`src/rtl/bf16_drain_sched_pkg.sv`:
```
`default_nettype none
// ============================================================================
// Module   : bf16_drain_sched_pkg
// Brief    : Shared widths, exponent bias and FSM encoding for the drain block
// Revision : 1.0
// ============================================================================
package bf16_drain_sched_pkg;

    localparam int ACC_W      = 18;
    localparam int BF16_W     = 16;
    localparam int EXP_OFFSET = 109;

    localparam logic [1:0] c_st_idle = 2'd0;
    localparam logic [1:0] c_st_conv = 2'd1;
    localparam logic [1:0] c_st_send = 2'd2;

endpackage
`default_nettype wire

```
`src/rtl/bf16_drain_sched_norm.sv`:
```
`default_nettype none
// ============================================================================
// Module   : bf16_drain_sched_norm
// Brief    : Combinational int18 -> bf16 normalizer (truncating mantissa)
// Revision : 1.0
// ============================================================================
module bf16_drain_sched_norm
    import bf16_drain_sched_pkg::*;
(
    input  logic [ACC_W-1:0]  acc,
    output logic [BF16_W-1:0] bf16
);

    logic [ACC_W-1:0] w_mag;
    logic [4:0]       w_pos;
    logic [4:0]       w_shift;
    logic [7:0]       w_exp;
    logic [6:0]       w_mant;

    always_comb begin
        // Full 18-bit unsigned magnitude so -2^17 still normalizes correctly
        w_mag = acc[ACC_W-1] ? (~acc + ACC_W'(1)) : acc;
        w_pos = 5'd0;
        for (int i = 0; i < ACC_W; i++) begin
            if (w_mag[i]) begin
                w_pos = 5'(i);
            end
        end
        w_shift = 5'(ACC_W - 1) - w_pos;
        w_exp   = 8'(w_pos) + 8'(EXP_OFFSET);
        w_mant  = 7'((w_mag << w_shift) >> (ACC_W - 8));
        bf16    = (w_mag == '0) ? '0 : {acc[ACC_W-1], w_exp, w_mant};
    end

endmodule
`default_nettype wire

```
`src/rtl/bf16_drain_sched.sv`:
```
`default_nettype none
// ============================================================================
// Module   : bf16_drain_sched
// Brief    : Captures a frame of int18 lanes and drains it as bf16 beats
// Revision : 1.0
// ============================================================================
module bf16_drain_sched
    import bf16_drain_sched_pkg::*;
#(
    parameter  int NUM_LANES = 4,
    localparam int IDX_W     = $clog2(NUM_LANES)
) (
    input  logic                       clk,
    input  logic                       rst,
    input  logic                       load_valid,
    output logic                       load_ready,
    input  logic [NUM_LANES*ACC_W-1:0] load_data,
    input  logic                       abort,
    output logic                       out_valid,
    input  logic                       out_ready,
    output logic [BF16_W-1:0]          out_data,
    output logic [IDX_W-1:0]           out_lane,
    output logic                       out_last,
    output logic                       busy,
    output logic [15:0]                frames_done
);

    localparam logic [IDX_W-1:0] c_idx_one  = IDX_W'(1);
    localparam logic [IDX_W-1:0] c_idx_last = IDX_W'(NUM_LANES - 1);

    logic [1:0]        r_state;
    logic [IDX_W-1:0]  r_idx;
    logic [ACC_W-1:0]  r_lanes [NUM_LANES];
    logic              r_out_valid;
    logic [BF16_W-1:0] r_out_data;
    logic [IDX_W-1:0]  r_out_lane;
    logic              r_out_last;
    logic [15:0]       r_frames_done;

    logic              w_accept;
    logic [IDX_W-1:0]  w_next_idx;
    logic [ACC_W-1:0]  w_conv_in;
    logic [BF16_W-1:0] w_conv_out;

    assign w_accept = load_valid && (r_state == c_st_idle);

    // The converter looks one lane ahead while in SEND so a beat is ready every cycle
    always_comb begin
        w_next_idx = (r_state == c_st_send) ? (r_idx + c_idx_one) : r_idx;
        w_conv_in  = r_lanes[w_next_idx];
    end

    bf16_drain_sched_norm u_norm (
        .acc  (w_conv_in),
        .bf16 (w_conv_out)
    );

    always_ff @(posedge clk) begin
        if (w_accept) begin
            for (int k = 0; k < NUM_LANES; k++) begin
                r_lanes[k] <= load_data[k*ACC_W +: ACC_W];
            end
        end
    end

    always_ff @(posedge clk) begin
        if (rst) begin
            r_state       <= c_st_idle;
            r_idx         <= '0;
            r_out_valid   <= 1'b0;
            r_out_data    <= '0;
            r_out_lane    <= '0;
            r_out_last    <= 1'b0;
            r_frames_done <= '0;
        end else begin
            case (r_state)
                c_st_idle: begin
                    if (load_valid) begin
                        r_idx   <= '0;
                        r_state <= c_st_conv;
                    end
                end
                c_st_conv: begin
                    if (abort) begin
                        r_state     <= c_st_idle;
                        r_out_valid <= 1'b0;
                        r_out_last  <= 1'b0;
                    end else begin
                        r_out_data  <= w_conv_out;
                        r_out_lane  <= w_next_idx;
                        r_out_last  <= (w_next_idx == c_idx_last);
                        r_out_valid <= 1'b1;
                        r_state     <= c_st_send;
                    end
                end
                c_st_send: begin
                    // Abort wins over a coincident handshake; the frame is not counted
                    if (abort) begin
                        r_state     <= c_st_idle;
                        r_out_valid <= 1'b0;
                        r_out_last  <= 1'b0;
                    end else if (out_ready) begin
                        if (r_idx == c_idx_last) begin
                            r_state       <= c_st_idle;
                            r_out_valid   <= 1'b0;
                            r_out_last    <= 1'b0;
                            r_frames_done <= r_frames_done + 16'd1;
                        end else begin
                            r_idx      <= w_next_idx;
                            r_out_data <= w_conv_out;
                            r_out_lane <= w_next_idx;
                            r_out_last <= (w_next_idx == c_idx_last);
                        end
                    end
                end
                default: begin
                    r_state     <= c_st_idle;
                    r_out_valid <= 1'b0;
                    r_out_last  <= 1'b0;
                end
            endcase
        end
    end

    assign load_ready  = (r_state == c_st_idle);
    assign busy        = (r_state != c_st_idle);
    assign out_valid   = r_out_valid;
    assign out_data    = r_out_data;
    assign out_lane    = r_out_lane;
    assign out_last    = r_out_last;
    assign frames_done = r_frames_done;

endmodule
`default_nettype wire

```
`config.mk`:
```
export PLATFORM = ihp-sg13g2
export DESIGN_NAME = bf16_drain_sched
export DESIGN_NICKNAME = d
export VERILOG_FILES = /design/src/rtl/bf16_drain_sched_pkg.sv /design/src/rtl/bf16_drain_sched_norm.sv /design/src/rtl/bf16_drain_sched.sv
export SDC_FILE = /design/constraint.sdc
export NUM_CORES = 1
export LEC_CHECK = 0
export ABC_AREA = 1
export BUFFER_PORTS_ARGS = -buffer_cell sg13g2_buf_1
export CAP_MARGIN = 20
export CELL_PAD_IN_SITES_DETAIL_PLACEMENT = 0
export CELL_PAD_IN_SITES_GLOBAL_PLACEMENT = 1
export CORE_MARGIN = 20
export CORE_UTILIZATION = 35
export CTS_CLUSTER_SIZE = 8
export DETAILED_ROUTE_END_ITERATION = 8
export GPL_ROUTABILITY_DRIVEN = 0
export GPL_TIMING_DRIVEN = 0
export PLACE_DENSITY = 0.77
export SYNTH_ARGS = -nofsm -noshare
export SYNTH_HDL_FRONTEND = slang
export SYNTH_HIERARCHICAL = 1
export SYNTH_SLANG_ARGS = --single-unit
```
`constraint.sdc`:
```
create_clock -name clk -period 4.38 [get_ports clk]
set_clock_uncertainty 0.05 [all_clocks]
set_input_delay 0.876 -clock clk [delete_from_list [all_inputs] [get_ports clk]]
set_output_delay 0.876 -clock clk [all_outputs]
set_load 0.01 [all_outputs]
```
Word-level counts from Yosys, hierarchy flattened. Memories as Yosys holds them, arrays and structs flattened. Index checks and enable logic that the tools add are counted. W data, S select, Z words.

Output and inout bits: 38. Flip-flop bits (word level): 40. Bits of input ports: 77. Memories: 1. RAM bits: 72. Logic and storage cells: 90.

Reductions and logical operators: 12. Bitwise gates (word level): 3. Eq/ne operators: 11. Mux-type cells: 50. Shifts and indexed selects: 1. Add/subtract/negate cells: 5.

Memories: r_lanes (words 4, width 18, rd ports 1, clocked after memory_dff 0, wr ports 4, RTL line bf16_drain_sched.sv:33) `logic [ACC_W-1:0] r_lanes [NUM_LANES];`.

Operators by type and width (count): $mux W16 (5); $mux W5 (16); $pmux W16 S2 (1); $mux W2 (11); $add A18 B1 Y18 const B (1); $logic_not A18 Y1 (1); $mux W18 (1); $not A18 Y18 (1); $shl A18 B5 Y17 (1); $add A16 B1 Y16 const B (1); $mux W1 (11); $ne A2 B2 Y1 const B (5); $reduce_and A5 Y1 (2); $add A5 B7 Y8 const B (1); $pmux W2 S2 (2); $eq A2 B2 Y1 const B (3); $pmux W1 S3 (2); $pmux W2 S3 (1); $reduce_and A3 Y1 (2); $reduce_bool A2 Y1 (3); $sub A5 B5 Y5 const A (1); $reduce_and A4 Y1 (1); $ne A3 B2 Y1 const B (1); $ne A3 B3 Y1 const B (1); other kinds (6) (7).

Logic depth before layout (Yosys ltp). Gate-level depths: netlist of the first run. An unclocked memory read counts as a cell.

Depth after elaboration: 30. Gate-level depth with buffers: 39. Mapped depth without buffers: 38.

Modules after synthesis. The synthesis of the first run kept the hierarchy.

Modules (own cells, without submodules): bf16_drain_sched (sequential area each 5486.7 um2, times used 1, area an instance 9094.9 um2, cells each 466); bf16_drain_sched_norm (sequential area each 0.0 um2, times used 1, area an instance 2177.3 um2, cells each 261).

Worst setup path before layout of the first run. Ideal clock, no wire load.

Path kind: flip-flop to flip-flop. Start point: reg r_state[0]. End point: reg r_out_data[4] (netlist: out_data[4]). Period minus slack after synthesis: 3.101 ns. Setup time: 0.126 ns. Cell stages (with the launch flop): 31. Slack: 1.279 ns. Required time: 4.204 ns. Arrival: 2.925 ns. Path buffers: 2. Path through: dfrbpq_1 -> inv_2 -> nand2_2 -> inv_1 -> nand2_1 -> nand2_1 -> buf_1 -> inv_1 -> buf_1 -> nand2_1 -> a22oi_1 -> nor2_2 -> nand4_1 -> nor3_2 -> nand4_1 -> nor3_2 -> nand3_1 -> nand3b_1 -> nand2_1 -> xor2_1 -> nand2_2 -> nand2_2 -> inv_1 -> nor2_2 -> inv_4 -> nand2_2 -> nor2_1 -> nor2b_1 -> nand2_1 -> inv_1 -> a21oi_1.

Longest elaborated chain between the ends: 30. Elaborated cells between the ends (all ways): 39. Those cells by class: add/sub: 2; eq/ne: 6; shift: 1; mux: 25; bitwise: 1; reduce/logical: 3; memory: 1.

Ends and longest elaborated chain: start, declared (RTL line bf16_drain_sched.sv:31) `logic [1:0] r_state;`; start signal, assigned (RTL line bf16_drain_sched.sv:68) `r_state <= c_st_idle;`; start signal, assigned (RTL line bf16_drain_sched.sv:80) `r_state <= c_st_conv;`; start signal, assigned (RTL line bf16_drain_sched.sv:85) `r_state <= c_st_idle;`; $eq A2 B2 Y1 (*) (RTL line bf16_drain_sched.sv:49) `w_next_idx = (r_state == c_st_send) ? (r_idx + c_idx_one) : r_idx;`; $mux W2 (*) (RTL line bf16_drain_sched.sv:49); $mem_v2 Z4 W18 (*); net w_conv_in[0] (RTL line bf16_drain_sched.sv:42) `logic [ACC_W-1:0] w_conv_in;`; $not A18 Y18 (RTL line bf16_drain_sched_norm.sv:22) `w_mag = acc[ACC_W-1] ? (~acc + ACC_W'(1)) : acc;`; $add A18 B1 Y18 (RTL line bf16_drain_sched_norm.sv:22); $mux W18 (*) (RTL line bf16_drain_sched_norm.sv:22); $mux W1 (RTL line bf16_drain_sched_norm.sv:25) `if (w_mag[i]) begin`; $mux W5 (16 in series) (RTL line bf16_drain_sched_norm.sv:25); $sub A5 B5 Y5 (RTL line bf16_drain_sched_norm.sv:29) `w_shift = 5'(ACC_W - 1) - w_pos;`; $shl A18 B5 Y17 (RTL line bf16_drain_sched_norm.sv:31) `w_mant = 7'((w_mag << w_shift) >> (ACC_W - 8));`; $mux W16 (*) (RTL line bf16_drain_sched_norm.sv:32) `bf16 = (w_mag == '0) ? '0 : {acc[ACC_W-1], w_exp, w_mant};`; net w_conv_out[4] (RTL line bf16_drain_sched.sv:43) `logic [BF16_W-1:0] w_conv_out;`; $mux W16 (RTL line bf16_drain_sched.sv:103) `if (r_idx == c_idx_last) begin`; $mux W16 (RTL line bf16_drain_sched.sv:102) `end else if (out_ready) begin`; $mux W16 (RTL line bf16_drain_sched.sv:98) `if (abort) begin`; $pmux W16 S2 (*) (RTL line bf16_drain_sched.sv:76) `case (r_state)`; end signal, assigned (RTL line bf16_drain_sched.sv:89) `r_out_data <= w_conv_out;`; end signal, assigned (RTL line bf16_drain_sched.sv:110) `r_out_data <= w_conv_out;`; end, declared (RTL line bf16_drain_sched.sv:35) `logic [BF16_W-1:0] r_out_data;`.

Mark *: on every way through the listed nets, which the timed path passes. The rest lies on a longest branch. The select of a mux whose other input is x is not followed. A chain may end at the register's enable or synchronous reset.

Worst setup path in the final report of the first run.
Start point: reg r_state[0]. End point: reg r_out_data[3] (netlist: out_data[3]).

Elaborated cells between the ends (all ways): 39. Those cells by class: add/sub: 2; eq/ne: 6; shift: 1; mux: 25; bitwise: 1; reduce/logical: 3; memory: 1.

RTL lines (RTL line): $eq A2 B2 Y1 (*) (bf16_drain_sched.sv:49); $mux W2 (*) (bf16_drain_sched.sv:49); $mem_v2 Z4 W18 (*); net w_conv_in[3] (bf16_drain_sched.sv:42); $not A18 Y18 (bf16_drain_sched_norm.sv:22); $add A18 B1 Y18 (bf16_drain_sched_norm.sv:22); $mux W18 (*) (bf16_drain_sched_norm.sv:22); $mux W5 (15 in series) (bf16_drain_sched_norm.sv:25); $sub A5 B5 Y5 (bf16_drain_sched_norm.sv:29); $shl A18 B5 Y17 (bf16_drain_sched_norm.sv:31); $mux W16 (*) (bf16_drain_sched_norm.sv:32); net w_conv_out[3] (bf16_drain_sched.sv:43); $mux W16 (bf16_drain_sched.sv:103); $mux W16 (bf16_drain_sched.sv:102); $mux W16 (bf16_drain_sched.sv:98); $pmux W16 S2 (*) (bf16_drain_sched.sv:76).

Marked as above.

==> impl_metrics.csv, run 1 <==
group,metric,value,unit
timing,hold_viol_final,0,
floorplanning,die_y,219,um
critical_path,crit_arrival,4130,ps
power_and_ir_drop,p_leak,1.13,uW
placement,place.port_buffers,113,
clock_network,cts.sinks,112,
final_layout,nets,1092,
critical_path,rrSetupSlack,380,ps
grt,grt_pass1_vias,5769,
routing,ant_nets,0,
clock_network,clkTransAtPathRegs,30,ps
routing,wire_per_inst,25.2,um
power_and_ir_drop,power_frac_clock,23.2,%
clock_network,cts_tree,"built",
clock_network,hold_buffers,0,
yosys,synthCells,727,
final_layout,area_growth,24.2,%
hold_path,hold_class,"flop to flop",
yosys,syn_area_per_cell,15.5,um^2
clock_network,cts-root-buf,"buf_8",
critical_path,slowest_stage,"dfrbpq_1",
routing,via_per_inst,5.44,
power_and_ir_drop,power.internal,2550,uW
yosys,synth_area_leader_cell,"dfrbpq_1",
critical_path,cp_num_cells,35,
grt,grt_usage,7.19,%
placement,dpl_worst_slack,-137,ps
final_layout,seqCellArea,5490,um^2
critical_path,r2r_start,"r_state[0]",
timing,max_slew_margin,85.9,%
floorplanning,ios,115,
power_and_ir_drop,swShare,30.1,%
critical_path,worst-r2r-cell-count,35,
critical_path,timing.rr.end,"out_data[3]",
status,status,"finished with violations",
timing,setup_viol,0,
floorplanning,start_util,36.2,%
routing,routed_wl,25.5,mm
critical_path,startpoint_type,"flop",
yosys,synth_top_flop_cell,"dfrbpq_1",
final_layout,layout_commonest_cell,"buf_1",
critical_path,cpPeakStageDelay,200,ps
clock_network,clock_path_buffers,2,
timing,worst_pin_slew,354,ps
critical_path,critPathTopFamily,"simple AND/OR/NAND/NOR gates",
timing,finalMaxSlewViolations,0,
final_layout,n_antenna_cell,0,
clock_network,htree_levels,4,
floorplanning,die_x,219,um
grt,grt_overflow,0,
grt,grt_max_degree,17,
status,violations,"fanout limit",
routing,drt_iter0_drc,262,
yosys,yosys_warnings,4,
yosys,synth-seq-cells,112,
routing,num_vias,5514,
clock_network,cts_buffers,17,
critical_path,critical_path_required,4510,ps
grt,antenna_found_initial,0,
critical_path,worst-path-buf-inv,15,
critical_path,cp_max_fo,8,
routing,drc,0,
clock_network,clk_latency,300,ps
flow_run,cap_viol_max_count,0,
critical_path,crit_path_end,"out_data[3]",
floorplanning,tap_cells,0,
power_and_ir_drop,peakVddDrop,11.3,mV
power_and_ir_drop,p_seq_share,43.9,%
floorplanning,fp.dieArea,48200,um^2
critical_path,endpoint_kind,"flop",
final_layout,drive_gt1_share,5.03,%
yosys,synth.distinct_cells,32,
yosys,synthTopCellsByArea,"dfrbpq_1, mux2_1, nand2_1",
critical_path,startpoint,"r_state[0]",
floorplanning,rows,46,
final_layout,post-route-util,45.0,%
power_and_ir_drop,power,3650,uW
yosys,netlist_area,11300,um^2
yosys,synth_top_area_share,48.7,%
timing,fanout_violations,1,
final_layout,multi_input_area,5070,um^2
critical_path,worstSetupPathType,"flop to flop",
timing,min_period,4000,ps
timing,period_share,91.3,%
power_and_ir_drop,switching_power,1100,uW
placement,dp_hpwl,20.9,mm
grt,grt_pass1_wl,38.7,mm
power_and_ir_drop,power_density,261,nW/um^2
timing,setup_ws,380,ps
power_and_ir_drop,comb_power_share,32.9,%
final_layout,num-fill-cells,1938,
yosys,yosysSeqAreaShare,48.7,%
final_layout,layout_common_cells,"buf_1, nand2_1, dfrbpq_1, tiehi, a21oi_1",
floorplanning,core-area,31100,um^2
routing,first_pass_iters,4,
timing,max_freq,250,MHz
flip-flops by register name (all words and copies together), names as in the netlist:
signal       cells
r_state          2
out_lane         2
r_lanes         72
frames_done     16
out_valid        1
out_last         1
out_data        16
r_idx            2
area by class of cell:
cell class | instances | area share, %
inverters | 75 | 2.99
plain buffers | 35 | 2.01
repair buffers | 158 | 8.32
clock buffers | 17 | 5.35
tie cells | 113 | 5.86
multi-input cells | 503 | 36.3
flip-flops and latches | 112 | 39.2
synth_stat cells (2+ instances only):
cell type / number
nand2_2: 8
xnor2_1: 9
a22oi_1: 18
xor2_1: 2
nand3_1: 39
nand2b_1: 3
nand2_1: 147
a21oi_1: 75
inv_2: 3
mux2_1: 72
o21ai_1: 40
dfrbpq_1: 112
and2_1: 4
buf_2: 2
nor2_2: 3
nand4_1: 8
buf_1: 31
inv_1: 71
a221oi_1: 2
nor3_2: 5
nor2b_1: 7
nor2_1: 38
nor3_1: 19
worst min path at each step:
| stage | from | endpoint | slack, ps | depth (start not counted) |
|---|---|---|---|---|
| after floorplan | r_lanes[1][0] | r_lanes[1][0] | 250 | 1 |
| after global placement | frames_done[13] | frames_done[13] | 260 | 2 |
| after detailed placement | r_lanes[2][16] | r_lanes[2][16] | 260 | 1 |
| after CTS | frames_done[13] | frames_done[13] | 270 | 2 |
| after global routing | r_lanes[2][6] | r_lanes[2][6] | 280 | 1 |
| final | out_valid | out_valid | 260 | 2 |
per-stage QoR:
stage / hold WS, ps / cells / TNS (ps) / cell area, um^2
final: 263 / 1013 / 0 / 14000
after floorplan: 249 / 838 / 0 / 12100
after CTS: 269 / 1006 / 0 / 13900
after global placement: 257 / 951 / 0 / 12900
after global routing: 275 / 1013 / -5.00 / 14000
after detailed placement: 260 / 987 / -793 / 13200
routing by layer:
layer | vias to the layer above | wire length, um | track usage, %
Metal5 | - | 4 | 0
Metal3 | 73 | 12400 | 12.5
Metal2 | 2470 | 12800 | 16.6
Metal4 | 2 | 279 | 0
Metal1 | 2969 | - | -
timing repair:
action / 4_1_cts / 5_1_grt
gates resized for setup: 0 / 6
cloned: 0 / 0
setup buffers: 2 / 7
setup endpoints to repair: 9 / 11
pin swaps: 1 / 4
tightest hold or removal path, cell delays in order, from the launching register on:
cell	delay [ps]
dfrbpq_1	180
o21ai_1	40
a21oi_1	50
power groups by stage:
stage,Sequential [uW],Clock (uW),Combinational (uW)
floorplan,1600,0,867
global placement,1610,0,1140
detailed placement,1610,0,1180
CTS,1600,865,1190
global route,1610,902,1370
finish,1600,848,1200
logic make-up after synthesis:
logic type | after synthesis | synth area share [%]
AO/OA/AOI/OAI | 136 | 11.4
XOR/XNOR | 11 | 1.42
buffers and inverters | 110 | 6.21
AND/OR/NAND/NOR | 284 | 20.6
other | 2 | 0.129
flip-flops | 112 | 48.7
multiplexers | 72 | 11.6
No activity file was read; power rests on OpenSTA's default activity.
==> run 2, diff against run 1 <==
Settings changed: BUFFER_PORTS_ARGS -buffer_cell sg13g2_buf_1 to -buffer_cell sg13g2_buf_2.
==> run 2 against run 1 <==
The run still ends with fanout limit unresolved. Worst hold slack gained 4.1 ps. Via count shrank 1.5%. Register-to-register slack gained 50 ps. Critical path depth shrank 3. Core utilization grew 0.78 points. Sequential cell count is the same.
==> impl_metrics.csv, run 2 (same netlist as run 1, synthesis figures left out) <==
group,metric,value,unit
timing,period_share,90.3,%
floorplanning,rows,46,
final_layout,drive_gt1_share,16.5,%
final_layout,largest_register_ffs,72,
timing,hold_ws,267,ps
final_layout,n_antenna_cell,0,
timing,setup_viol,0,
clock_network,clock_path_buffers,2,
critical_path,crit_arrival,4080,ps
power_and_ir_drop,peakVddDrop,13.7,mV
routing,drc,0,
status,violations,"fanout limit",
grt,grt_pass1_vias,5724,
floorplanning,start_util,36.2,%
critical_path,worst-r2r-cell-count,32,
critical_path,critical_path_required,4510,ps
floorplanning,fp.dieArea,48200,um^2
final_layout,layout_commonest_cell,"nand2_1",
placement,place.port_buffers,113,
clock_network,cts_tree,"built",
timing,finalMaxSlewViolations,0,
clock_network,cts_buffers,17,
floorplanning,tap_cells,0,
hold_path,hold_class,"flop to flop",
timing,hold_viol_final,0,
timing,fanout_violations,1,
routing,routed_wl,25.6,mm
final_layout,nets,1095,
critical_path,slowest_stage,"dfrbpq_1",
floorplanning,die_x,219,um
timing,min_period,3950,ps
timing,worst_pin_slew,309,ps
critical_path,r2r_start,"r_state[0]",
routing,wire_per_inst,25.1,um
routing,first_pass_iters,4,
critical_path,endpoint_kind,"flop",
critical_path,rrSetupSlack,430,ps
hold_path,hold_depth,1,
grt,grt_pass1_wl,38.7,mm
final_layout,num-fill-cells,1904,
timing,max_freq,253,MHz
clock_network,cts-root-buf,"buf_8",
timing,max_slew_margin,87.7,%
grt,grt_max_degree,17,
clock_network,cts.sinks,112,
placement,dp.cells,987,
flow_run,cap_viol_max_count,0,
clock_network,htree_levels,4,
final_layout,layout.cells.non_filler,1016,
critical_path,critPathTopFamily,"simple AND/OR/NAND/NOR gates",
power_and_ir_drop,p_leak,1.13,uW
final_layout,layout_common_cells,"nand2_1, buf_2, dfrbpq_1, tiehi, a21oi_1",
grt,grt_overflow,0,
floorplanning,ios,115,
routing,ant_nets,0,
critical_path,cpMostUsedCell,"nand2_1",
routing,num_vias,5432,
timing,tns,0,ps
critical_path,timing.rr.end,"out_data[10]",
clock_network,clk_latency,300,ps
floorplanning,core-area,31100,um^2
final_layout,largest-register,"r_lanes",
final_layout,area_growth,26.3,%
grt,antenna_found_initial,0,
routing,metal4WireLength,473,um
routing,wl_metal2,12.8,mm
critical_path,worstSetupPathType,"flop to flop",
power_and_ir_drop,power_density,257,nW/um^2
status,status,"finished with violations",
power_and_ir_drop,power,3660,uW
critical_path,cpPeakStageDelay,200,ps
hold_path,hold_start,"r_lanes[2][11]",
placement,dp_hpwl,21.0,mm
routing,drt_iter0_drc,247,
timing,rsz0062_at_grt,"false",
clock_network,clkTransAtPathRegs,30,ps
routing,wl_metal3,12.3,mm
critical_path,startpoint_type,"flop",
floorplanning,die_y,219,um
critical_path,cp_max_fo,8,
hold_path,hold_end,"r_lanes[2][11]",
grt,grt_usage,7.19,%
routing,via_per_inst,5.35,
critical_path,worst-path-buf-inv,13,
[run 2: cell count changes in the layout (fill, tap and decap cells not counted), sizes merged]
cell | before | now
buf | 210 | 213
[run 2: worst max path at each step]
| stage | cells after the start | to | startpoint |
|---|---|---|---|
| after CTS | 33 | out_data[1] | r_state[0] |
| after global placement | 28 | out_data[4] | r_state[0] |
| final | 32 | out_data[10] | r_state[0] |
| after global routing | 34 | out_data[0] | r_state[0] |
| after floorplan | 30 | out_data[4] | r_state[0] |
| after detailed placement | 32 | out_data[5] | r_state[0] |
[run 2: what timing repair did]
action	in CTS	in global routing
gates resized for setup	0	12
endpoints found under the setup margin	10	11
endpoints found under the hold margin	0	0
setup buffers	5	7
pin swaps	2	4
hold buffers	0	0
gates cloned	0	0
[run 2: final cells by class]
cell class              instances  area [um^2]  area share [%]
inverters                      75          419            2.94
clock buffers                  17          749            5.26
multi-input cells             503         5080            35.7
plain buffers                  35          281            1.98
repair buffers                161         1400            9.85
tie cells                     113          820            5.76
flip-flops and latches        112         5490            38.5
[run 2: layer usage]
metal	share of wire, %	global-route usage, %	vias up
Metal1	-	-	2987
Metal2	50	16.7	2370
Metal3	48	12.5	75
Metal4	1.9	0	0
Metal5	0	0	-
[run 2: report_power, final]
group / switching, uW / total (uW) / internal (uW)
sequential: 49.8 / 1600 / 1550
combinational: 745 / 1210 / 469
clock: 292 / 840 / 547
[run 2: metrics by stage]
step                      cell area, um^2  util, %  worst slack, ps
after CTS                           14200     45.5             69.6
after global routing                14200     45.7             10.6
after global placement              13100     42.1              168
after floorplan                     12100        -             1280
final                               14200     45.7              426
after detailed placement            13400     42.9             -205
